===== src/rtl/color_sched_pkg.sv =====
// Shared types and helpers for the colour-order scheduler: FSM states, the queued
// order record and the duration clamp applied on FIFO write.
package color_sched_pkg;

  localparam int MAX_CYC = 15;

  typedef enum logic [2:0] {
    IDLE,
    LOAD,
    TRIG,
    WAIT_B,
    MIX,
    DONE,
    SETTLE
  } state_t;

  typedef struct packed {
    logic [4:0] r;
    logic [4:0] g;
    logic [4:0] b;
  } order_t;

  function automatic logic [4:0] clamp_cyc(input logic [4:0] v);
    return (v > 5'(MAX_CYC)) ? 5'(MAX_CYC) : v;
  endfunction

endpackage


===== src/rtl/order_fifo.sv =====
// Synchronous order FIFO with flush; a push while full is dropped, flush wins over
// push and pop in the same cycle.
module order_fifo #(
  parameter int DEPTH = 4,
  parameter int W     = 15,
  localparam int AW   = $clog2(DEPTH)
) (
  input  logic          clk,
  input  logic          reset,
  input  logic          push,
  input  logic          pop,
  input  logic          flush,
  input  logic [W-1:0]  wdata,
  output logic [W-1:0]  rdata,
  output logic          full,
  output logic          empty,
  output logic [AW:0]   count
);

  logic [W-1:0]  mem [DEPTH];
  logic [AW-1:0] wptr;
  logic [AW-1:0] rptr;
  logic          do_push;
  logic          do_pop;

  assign full    = (count == (AW+1)'(DEPTH));
  assign empty   = (count == '0);
  assign do_push = push && !full;
  assign do_pop  = pop && !empty;
  assign rdata   = mem[rptr];

  always_ff @(posedge clk or negedge reset) begin
    if (!reset) begin
      wptr  <= '0;
      rptr  <= '0;
      count <= '0;
    end else if (flush) begin
      wptr  <= '0;
      rptr  <= '0;
      count <= '0;
    end else begin
      if (do_push) wptr <= wptr + AW'(1);
      if (do_pop)  rptr <= rptr + AW'(1);
      case ({do_push, do_pop})
        2'b10:   count <= count + (AW+1)'(1);
        2'b01:   count <= count - (AW+1)'(1);
        default: count <= count;
      endcase
    end
  end

  // Storage needs no reset: an entry is only read after it has been written.
  always_ff @(posedge clk) begin
    if (do_push && !flush) mem[wptr] <= wdata;
  end

endmodule


===== src/rtl/color_order_scheduler.sv =====
// Queues colour orders and sequences the RGB dispensing timer: load durations,
// pulse trigger, wait for blue-done (with watchdog), run the mixer, report completion.
module color_order_scheduler
  import color_sched_pkg::*;
#(
  parameter int DEPTH      = 4,
  parameter int MIX_CYCLES = 10,
  parameter int TIMEOUT    = 63
) (
  input  logic                     clk,
  input  logic                     reset,
  input  logic                     order_valid,
  output logic                     order_ready,
  input  logic [4:0]               order_r,
  input  logic [4:0]               order_g,
  input  logic [4:0]               order_b,
  input  logic                     abort,
  output logic                     trigger,
  output logic [4:0]               ciclos_R,
  output logic [4:0]               ciclos_G,
  output logic [4:0]               ciclos_B,
  input  logic [2:0]               flags,
  output logic                     mixer_on,
  output logic                     busy,
  output logic                     order_done,
  output logic                     error,
  output logic [$clog2(DEPTH):0]   pending
);

  localparam int WW = $clog2(TIMEOUT + 1);
  localparam int MW = $clog2(MIX_CYCLES + 1);

  state_t          state;
  state_t          next_state;
  logic            pop;
  logic            push;
  logic            fifo_full;
  logic            fifo_empty;
  order_t          wr_order;
  order_t          head;
  logic            flag_q;
  logic            blue_rise;
  logic            hold;
  logic [WW-1:0]   wd;
  logic            wd_expired;
  logic [MW-1:0]   mix_cnt;
  logic            unused_flags;

  // Handshake: an order transfers on a clock edge where order_valid && order_ready
  // and abort is low; order_ready is simply "FIFO not full" and never depends on order_valid.
  assign order_ready = !fifo_full;
  assign push        = order_valid && order_ready && !abort;
  assign wr_order    = '{r: clamp_cyc(order_r), g: clamp_cyc(order_g), b: clamp_cyc(order_b)};

  // Only blue-done drives sequencing; the red/green flags are informational.
  assign unused_flags = ^flags[2:1];
  assign blue_rise    = flags[0] && !flag_q;
  assign wd_expired   = (wd == WW'(TIMEOUT - 1));

  order_fifo #(.DEPTH(DEPTH), .W(15)) u_fifo (
    .clk   (clk),
    .reset (reset),
    .push  (push),
    .pop   (pop),
    .flush (abort),
    .wdata (wr_order),
    .rdata (head),
    .full  (fifo_full),
    .empty (fifo_empty),
    .count (pending)
  );

  always_ff @(posedge clk or negedge reset) begin
    if (!reset) state <= IDLE;
    else        state <= next_state;
  end

  always_comb begin
    next_state = state;
    pop        = 1'b0;
    if (abort) begin
      next_state = IDLE;
    end else begin
      case (state)
        IDLE: begin
          if (!fifo_empty && !hold) begin
            next_state = LOAD;
            pop        = 1'b1;
          end
        end
        LOAD:   next_state = TRIG;
        TRIG:   next_state = WAIT_B;
        WAIT_B: begin
          if (blue_rise)       next_state = MIX;
          else if (wd_expired) next_state = IDLE;
        end
        MIX:    if (mix_cnt == '0) next_state = DONE;
        DONE:   next_state = SETTLE;
        SETTLE: next_state = IDLE;
        default: next_state = IDLE;
      endcase
    end
  end

  always_comb begin
    trigger    = (state == TRIG);
    mixer_on   = (state == MIX);
    order_done = (state == DONE);
    busy       = (state != IDLE) || !fifo_empty;
  end

  always_ff @(posedge clk or negedge reset) begin
    if (!reset) begin
      ciclos_R <= '0;
      ciclos_G <= '0;
      ciclos_B <= '0;
      flag_q   <= 1'b0;
      wd       <= '0;
      mix_cnt  <= '0;
      error    <= 1'b0;
      hold     <= 1'b0;
    end else begin
      flag_q <= flags[0];

      if (pop) begin
        ciclos_R <= head.r;
        ciclos_G <= head.g;
        ciclos_B <= head.b;
      end

      if (state == TRIG)        wd <= '0;
      else if (state == WAIT_B) wd <= wd + WW'(1);

      if (state == WAIT_B && blue_rise)        mix_cnt <= MW'(MIX_CYCLES - 1);
      else if (state == MIX && mix_cnt != '0)  mix_cnt <= mix_cnt - MW'(1);

      if (abort)                                              error <= 1'b0;
      else if (state == WAIT_B && !blue_rise && wd_expired)   error <= 1'b1;

      // A timer started by TRIG keeps running after abort; wait for its flag to drop.
      if (abort && (state == TRIG || state == WAIT_B)) hold <= 1'b1;
      else if (!flags[0])                              hold <= 1'b0;
    end
  end

endmodule


===== config.mk =====
export PLATFORM = asap7
export DESIGN_NAME = color_order_scheduler
export DESIGN_NICKNAME = d
export VERILOG_FILES = /design/src/rtl/color_sched_pkg.sv /design/src/rtl/order_fifo.sv /design/src/rtl/color_order_scheduler.sv
export SDC_FILE = /design/constraint.sdc
export NUM_CORES = 1
export LEC_CHECK = 0
export BUFFER_PORTS_ARGS = -buffer_cell BUFx4_ASAP7_75t_R
export CAP_MARGIN = 20
export CORE_MARGIN = 2.5
export CORE_UTILIZATION = 39
export CORNER = WC
export CTS_CLUSTER_DIAMETER = 40
export DETAILED_ROUTE_END_ITERATION = 10
export SLEW_MARGIN = 20
export SYNTH_ARGS = -nofsm -noshare
export SYNTH_HDL_FRONTEND = slang
export SYNTH_SLANG_ARGS = --single-unit
export TNS_END_PERCENT = 20

===== constraint.sdc =====
# times in ps, capacitances in fF
create_clock -name clk -period 607 [get_ports clk]
set_input_delay 121.4 -clock clk [delete_from_list [all_inputs] [get_ports clk]]
set_output_delay 121.4 -clock clk [all_outputs]
set_load 5 [all_outputs]

After elaboration in Yosys (flattened, before gate mapping)
Memory sizes are Yosys's and may differ from the RTL's. A register that Yosys moved wholly into a read port is not among the register bits.
Index checks and enable logic that the tools add are counted.
{ "totals": {"word_cells": 93, "mem_count": 1, "mem_bits_rw": 60, "ff_bits": 23} }
{ "mem_list": {"columns": ["memory", "depth", "width", "read_ports", "rd_clocked_by_memory_dff", "write_ports", "line_no", "source"], "rows": [
  ["u_fifo.mem", 4, 15, 1, 1, 1, "order_fifo.sv:20", "logic [W-1:0] mem [DEPTH];"]
]} }
{ "classes": {"n_lt_le_gt_ge": 3, "n_eq_ne": 13, "n_addsub": 6, "n_reduce_logical": 33, "muxes": 28} }
{ "op_table": {"columns": ["cell", "n"], "rows": [
  ["$mux W3", 6],
  ["$pmux W3 S6", 1],
  ["$gt A5 B4 Y1 const B", 3],
  ["$mux W5", 3],
  ["$logic_and A1 B1 Y1", 12],
  ["$mux W6", 2],
  ["$reduce_bool A2 Y1", 5],
  ["$eq A3 B3 Y1 const B", 3],
  ["$mux W1", 9],
  ["$mux W2", 4],
  ["$mux W4", 2],
  ["$logic_not A1 Y1", 7],
  ["$add A6 B1 Y6 const B", 1],
  ["$eq A3 B2 Y1 const B", 2],
  ["$eq A6 B6 Y1 const B", 1],
  ["$logic_not A3 Y1", 2],
  ["$pmux W3 S2", 1],
  ["$reduce_bool A3 Y1", 2],
  ["$add A2 B1 Y2 const B", 2],
  ["$logic_not A4 Y1", 1],
  ["$ne A4 B4 Y1 const B", 1],
  ["$reduce_bool A4 Y1", 1],
  ["$sub A4 B1 Y4 const B", 1],
  ["$add A3 B1 Y3 const B", 1],
  ["9 further kinds", 10]
]} }

Logic depth before layout (Yosys ltp)
Gate-level depths: netlist of run 1.
{ "logic_depth": {"depth_word": 10, "mapped_depth": 8, "mapped_depth_nobuf": 5} }

Hierarchy
A second synthesis of run 1 with hierarchy kept.
{ "unflattened": {"hier_cells": 556, "hier_area_um2": 72.302} }
{ "by_module_without_submodules": {"columns": ["module", "area_each_um2", "cells_each", "instances"], "rows": [
  ["order_fifo", 48.435, 382, 1],
  ["color_order_scheduler", 23.867, 174, 1]
]} }

Worst setup path before layout of run 1
OpenSTA, ideal clock, no wires.
{ "synth_timing": {"path_kind": "reg-to-reg", "startpoint": "reg state[1]", "endpoint": "reg u_fifo.count[1]", "path_buffers": 2, "path_slack_ps": 154.4, "arrival_time_ps": 441.7, "synth_period_minus_slack_ps": 452.6, "required_ps": 596.1, "path_stages_with_launch": 8, "setup_time_ps": 10.9, "cell_sequence": "DFFASRHQNx1 -> INVx1 -> OR5x1 -> BUFx6f -> AND3x1 -> OR4x1 -> AO32x1 -> BUFx3"} }
{ "synth_between": {"elab_chain_len": 7} }
{ "synth_rtl": {"columns": ["item", "line_no", "source"], "rows": [
  ["start: declaration", "color_order_scheduler.sv:33", "state_t state;"],
  ["start signal: assignment", "color_order_scheduler.sv:75", "else state <= next_state;"],
  ["$logic_not A3 Y1 (*)", "color_order_scheduler.sv:84", "case (state)"],
  ["$mux W1 (*)", "color_order_scheduler.sv:84", null],
  ["$mux W1 (*)", "color_order_scheduler.sv:81", "if (abort) begin"],
  ["$logic_and A1 B1 Y1 (*)", "order_fifo.sv:29", "assign do_pop = pop && !empty;"],
  ["$eq A2 B1 Y1 or $eq A2 B2 Y1 (tied branches)", "order_fifo.sv:44", "case ({do_push, do_pop})"],
  ["$pmux W3 S2", "order_fifo.sv:44", null],
  ["$mux W3", "order_fifo.sv:37", "end else if (flush) begin"],
  ["end signal: assignment", "order_fifo.sv:45", "2'b10: count <= count + (AW+1)'(1);"],
  ["end signal: assignment", "order_fifo.sv:46", "2'b01: count <= count - (AW+1)'(1);"],
  ["end signal: assignment", "order_fifo.sv:47", "default: count <= count;"],
  ["end: declaration", "order_fifo.sv:17", "output logic [AW:0] count"]
]} }
Mark *: on every way between the ends. The rest lies on a longest branch, timed or not.
A chain may end at the register's enable or synchronous reset.

Worst setup path in the final report of run 1
{ "layout_timing": {"startpoint": "reg state[2]", "endpoint": "out mixer_on"} }
{ "layout_between": {"elab_chain_len": 1} }
{ "layout_rtl": {"columns": ["item", "line_no", "source"], "rows": [
  ["$eq A3 B3 Y1", "color_order_scheduler.sv:107", "mixer_on = (state == MIX);"],
  ["end: declaration", "color_order_scheduler.sv:23", "output logic mixer_on,"]
]} }
Every way passes these cells.

==> impl_metrics.yaml, run 1 <==
logic_synthesis:
  ys_seq_area_share_pct: 45.4
  synthAdderAreaFrac_pct: 0
  synth_ff_type: "DFFHQNx1"
  syn-cell-area_um2: 60.0
  ys_seq_elements: 83
  async_reset_ff_share_pct: 42.2
  synth_xor_area_share_pct: 1.07
  synth_compound_area_share_pct: 21.8
  synth_comb_area_leader: "simple AND/OR/NAND/NOR gates"
  yosysUniqueCellTypes: 28
  synthSimpleGateAreaFrac_pct: 22.6
  yosysWarnings: 1
  postSynthAreaPerCell_um2: 0.132
  synthCells: 454
floorplan:
  dieArea_um2: 303
  die_h_um: 17.4
  io_pins: 46
  die_w_um: 17.4
  core_area_um2: 150
  start_util_pct: 40.1
  num_rows: 45
clock_network:
  post_cts_resized: 0
  cts_max_level: 3
  cts.path.max_buffers: 2
  cts.clk_slew.worst_paths_ps: 39
  cts_tree: "done"
  clock-sinks: 83
  clock_latency_ps: 94
  cts_buffers: 9
  ctsHoldBuffers: 0
  post-cts-setup-buffers: 0
  root_buffer: "BUFx4"
power:
  power.density_nw_per_um2: 7860
  peakVddDrop_mv: 1.51
  power.total_mw: 0.533
  p_leak_nw: 756
cells_and_area:
  layout_common_cells: "NAND2x1, INVx1, OA21x2"
  areaGrowthSynthToFinish_pct: 13.0
  finish.net_count: 538
  final_common_cell: "NAND2x1"
  layout-drive-gt1-share_pct: 34.0
  fin_util_pct: 45.3
  diodes: 0
  num-fill-cells: 797
worst_hold_path:
  hold_class: "input pin to register"
global_route:
  grt_remaining_overflow: 0
  grt_pass1_vias: 3455
  grt_pass1_wl_um: 1790
  grtUsageTotal_pct: 4.59
  grt_max_degree: 36
worst_setup_path:
  critPathMaxStageDelay_ps: 139
  worstPathMaxFanout: 9
  crit_path_end_kind: "output port"
  cp.arrival_ps: 410
  path_class: "register to output port"
  crit_required_ps: 486
  crit_chain: "INVx1 -> AND3x1 -> BUFx4"
  slowest_stage: "DFFASRHQNx1"
  cp-start-kind: "register"
placed_design:
  dp_hpwl_um: 785
  portBuffers: 40
  place_congestion: 0.529
routing:
  antenna_left: 0
  vias_per_cell: 6.34
  vias: 3873
  drt_iter0_drc: 83
  drc: 0
  drt-total-wl_um: 1120
  wl_per_cell_um: 1.82
  detail_route.first_pass.iterations: 2
sta:
  worstMarginPinSlew_ps: 183
  finalSetupTns_ps: 0
  hold_viol_final: 0
  period_share_pct: 87.6
  rsz0062_at_grt: "false"
  fmax_mhz: 1880
  finClkSkew_ps: 7.52
  whs_ps: 37.4
  layout_min_cycle_time_ps: 532
  setup_viol: 0
  max_slew_margin_pct: 42.8
  finalMaxSlewViolations: 0
run:
  cap_violations: 0
status:
  outcome: "complete, no violations"
## flip-flops by register name, indices dropped and copies added (netlist names), 3 cells and up
name and flops:
mix_cnt 4, state 3, ciclos_B 4, u_fifo.count 3, wd 6, u_fifo.mem 48, ciclos_R 4, ciclos_G 4
## kinds of logic (layout without fill, tap and decap cells)
group	after synthesis	after routing
AND/OR/NAND/NOR	150	150
other	2	38
AO/OA/AOI/OAI	123	123
flip-flops	83	83
buffers and inverters	92	123
XOR/XNOR	4	4
## synth_stat cells, types with 2 or more instances
cell type | n | area share [%]
OR2x2 | 14 | 2.0
AND3x1 | 15 | 2.2
NAND2x1 | 70 | 10
NOR2x1 | 7 | 1.0
AOI21x1 | 14 | 2.7
OA211x2 | 25 | 4.9
BUFx6f | 4 | 0.97
AO22x1 | 3 | 0.66
NAND3x1 | 2 | 0.53
OA21x2 | 51 | 8.7
AO21x1 | 20 | 2.9
DFFHQNx1 | 48 | 23
INVx1 | 56 | 4.1
DFFASRHQNx1 | 35 | 22
AND2x2 | 16 | 2.3
OR3x1 | 9 | 1.3
OR4x1 | 8 | 1.4
XNOR2x2 | 3 | 0.80
AO32x1 | 2 | 0.39
AND4x1 | 8 | 1.4
BUFx2 | 31 | 3.8
OAI21x1 | 7 | 1.4
## stage by stage
| step | instances | setup slack, ps | cell area, um2 |
|---|---|---|---|
| 6_report | 611 | 75.1 | 67.8 |
| 2_1_floorplan | 490 | 154 | 61.6 |
| 3_3_place_gp | 593 | 119 | 66.1 |
| 3_5_place_dp | 595 | 119 | 66.4 |
| 4_1_cts | 611 | 71.9 | 67.8 |
| 5_1_grt | 611 | 52.4 | 67.8 |
## power breakdown
group / leakage [nW] / internal [mW] / switching, mW
clock: 22.6 / 0.0292 / 0.0407
combinational: 492 / 0.119 / 0.107
sequential: 242 / 0.197 / 0.0387
total: 756 / 0.346 / 0.187
## layout make-up
type	instances	area, um2	area share, %
Tap cell	90	2.62	3.87
Clock inverter	2	0.146	0.215
Tie cell	38	1.66	2.45
Clock buffer	14	1.33	1.96
Timing Repair Buffer	51	5.09	7.50
Multi-Input combinational cell	277	27.3	40.2
Sequential cell	83	27.3	40.2
Inverter	56	2.45	3.61
## worst paths after layout
check                      cells after the start  slack, ps               end             from
max in group asynchronous                      1        518       ciclos_G[3]            reset
min in group asynchronous                      1         42             wd[5]            reset
max                                            3         75          mixer_on         state[2]
max reg2reg                                    6        114  u_fifo.mem[1][0]  u_fifo.count[0]
min reg2reg                                    1         84       ciclos_G[3]      ciclos_G[3]
min                                            1         37            flag_q         flags[0]
## critical path: cells and delay by family (launching register included)
kind                   cells  cell delay (ps)
DFF                        1              139
buffers and inverters      2              114
and+or+nand+nor            1               62
## metal layers
| layer | vias up | wire length [um] | track usage (%) |
|---|---|---|---|
| M1 | 1574 | - | - |
| M2 | 2144 | 489 | 10.9 |
| M3 | 128 | 504 | 8.07 |
| M4 | 27 | 95 | 2.05 |
| M5 | 0 | 27 | 1.45 |
| M6 | 0 | 0 | 0 |
| M7 | - | 0 | 0 |
Note: power is estimated with default switching activity, not from simulation.
==> run 2, diff against run 1 <==
--- a/config.mk
+++ b/config.mk
@@ -8,10 +8,11 @@
 export BUFFER_PORTS_ARGS = -buffer_cell BUFx4_ASAP7_75t_R
 export CAP_MARGIN = 20
 export CORE_MARGIN = 2.5
-export CORE_UTILIZATION = 39
+export CORE_UTILIZATION = 59
 export CORNER = WC
 export CTS_CLUSTER_DIAMETER = 40
 export DETAILED_ROUTE_END_ITERATION = 10
+export PLACE_DENSITY = 0.81
 export SLEW_MARGIN = 20
 export SYNTH_ARGS = -nofsm -noshare
 export SYNTH_HDL_FRONTEND = slang
==> run 2 against run 1 <==
Sequential power about the same; register-to-register slack lost 5 ps; worst setup slack worse by 17 ps; critical endpoint is now trigger; utilization increased by 24 points; wire length down 9.2%; fmax decreased by 3.0%; power is 1.1% higher; largest cell class unchanged.
==> impl_metrics.yaml, run 2 (synthesized netlist as in run 1, its figures left out) <==
status:
  outcome: "complete, no violations"
sta:
  fmax_mhz: 1820
  finalSetupTns_ps: 0
  max_slew_margin_pct: 45.7
  finClkSkew_ps: 12.4
  period_share_pct: 90.4
  worstMarginPinSlew_ps: 174
  hold_viol_final: 0
  setup_viol: 0
  finalMaxSlewViolations: 0
  rsz0062_at_grt: "false"
  layout_min_cycle_time_ps: 549
power:
  p_int_mw: 0.351
  peakVddDrop_mv: 2.46
  p_sw_share_pct: 34.8
  power.share.clock_pct: 14.4
  seqPwrFrac_pct: 43.6
  power_switching_mw: 0.187
  comb_power_share_pct: 42.0
  power.density_nw_per_um2: 7990
  p_leak_nw: 759
global_route:
  grt_remaining_overflow: 0
  grt_pass1_vias: 3524
  grt_max_degree: 37
  grtUsageTotal_pct: 5.44
  grt_pass1_wl_um: 1680
worst_setup_path:
  cp-start-kind: "register"
  cp.arrival_ps: 427
  worstPathMaxFanout: 8
  worstRegToRegCells: 5
  crit_path_end_kind: "output port"
  crit_chain: "INVx1 -> BUFx2 -> AND3x1 -> BUFx4"
  reg2reg_setup_slack_ps: 109
  critPathMaxStageDelay_ps: 142
  path_class: "register to output port"
  slowest_stage: "DFFASRHQNx1"
  r2r-start: "u_fifo.count[2]"
  crit_required_ps: 486
  r2r-end: "u_fifo.rptr[1]"
routing:
  antenna_left: 0
  drt_iter0_drc: 85
  vias: 3862
  detail_route.first_pass.iterations: 4
  drt-total-wl_um: 1010
  drc: 0
  vias_per_cell: 6.52
  wl_per_cell_um: 1.71
cells_and_area:
  top_regs: "u_fifo.mem (48), wd (6)"
  diodes: 0
  largest_register: "u_fifo.mem"
  areaGrowthSynthToFinish_pct: 12.3
  layout_common_cells: "NAND2x1, INVx1, OA21x2"
  finish.net_count: 537
  largest_reg_flops: 48
  fin_util_pct: 69.0
  layout-drive-gt1-share_pct: 33.8
  final_common_cell: "NAND2x1"
  instances_no_fill: 592
placed_design:
  place_congestion: 0.525
  portBuffers: 40
  dp.cells: 576
  dp_hpwl_um: 731
clock_network:
  clock_latency_ps: 100
  cts.path.max_buffers: 2
  cts_buffers: 9
  cts_tree: "done"
  clock-sinks: 83
  cts_max_level: 3
  ctsHoldBuffers: 0
  post-cts-setup-buffers: 0
  cts.clk_slew.worst_paths_ps: 65
  root_buffer: "BUFx2"
  post_cts_resized: 0
floorplan:
  die_w_um: 15.1
  core_area_um2: 97.6
  start_util_pct: 61.5
  die_h_um: 15.1
  dieArea_um2: 228
  io_pins: 46
  num_rows: 36
worst_hold_path:
  hold_class: "input pin to asynchronous set/reset pin"
run:
  cap_violations: 0
[run 2: cell types whose count changed in the layout (fill, tap and decap cells not counted), sizes merged]
cell	previous run	this run
INV	58	59
BUF	65	63
[run 2: how the worst max path moves through the flow]
stage	slack, ps	endpoint	depth (start not counted)	start
3_3_place_gp	119	u_fifo.rptr[1]	5	abort
5_1_grt	45	trigger	4	state[1]
2_1_floorplan	154	u_fifo.count[1]	7	state[1]
4_1_cts	63	trigger	4	state[1]
6_report	58	trigger	4	state[1]
3_5_place_dp	117	u_fifo.rptr[1]	5	abort
[run 2: power by group through the flow]
| stage | registers [mW] | clock network (mW) | logic [mW] |
|---|---|---|---|
| global route | 0.239 | 0.0820 | 0.238 |
| CTS | 0.235 | 0.0780 | 0.228 |
| global placement | 0.240 | 0 | 0.223 |
| floorplan | 0.232 | 0 | 0.199 |
| finish | 0.235 | 0.0777 | 0.226 |
| detailed placement | 0.240 | 0 | 0.227 |
[run 2: through the flow]
stage	hold WS (ps)	cell area (um2)	setup slack, ps	power [mW]
final	26.5	67.4	58.5	0.539
after detailed placement	84.4	65.7	117	0.467
after global placement	84.2	65.4	119	0.463
after global routing	20.7	67.4	44.9	0.559
after CTS	29.5	67.4	62.6	0.541
after floorplan	80.7	61.6	154	0.431
[run 2: worst max-delay path, delay by kind of cell (launching register included)]
family | cells | cell delay [ps]
buf+inv | 3 | 135
flops | 1 | 142
simple gates | 1 | 51
[run 2: area by class of cell]
cell class                      instances  area [um2]
Multi-Input combinational cell        277        27.3
Tap cell                               72        2.10
Fill cell                             549        30.2
Inverter                               56        2.45
Sequential cell                        83        27.3
Timing Repair Buffer                   50        4.96
Clock buffer                           13        1.49
Clock inverter                          3       0.219
Tie cell                               38        1.66
[run 2: layer usage]
layer | wire (um) | share of wire, % | global-route usage, % | up-vias
M7 | 0 | 0 | 0 | -
M6 | 0 | 0 | 0 | 0
M5 | 24 | 2.4 | 1.32 | 0
M4 | 80 | 7.9 | 1.61 | 33
M3 | 500 | 49 | 10.9 | 198
M2 | 406 | 40 | 12.5 | 2059
M1 | - | - | - | 1572
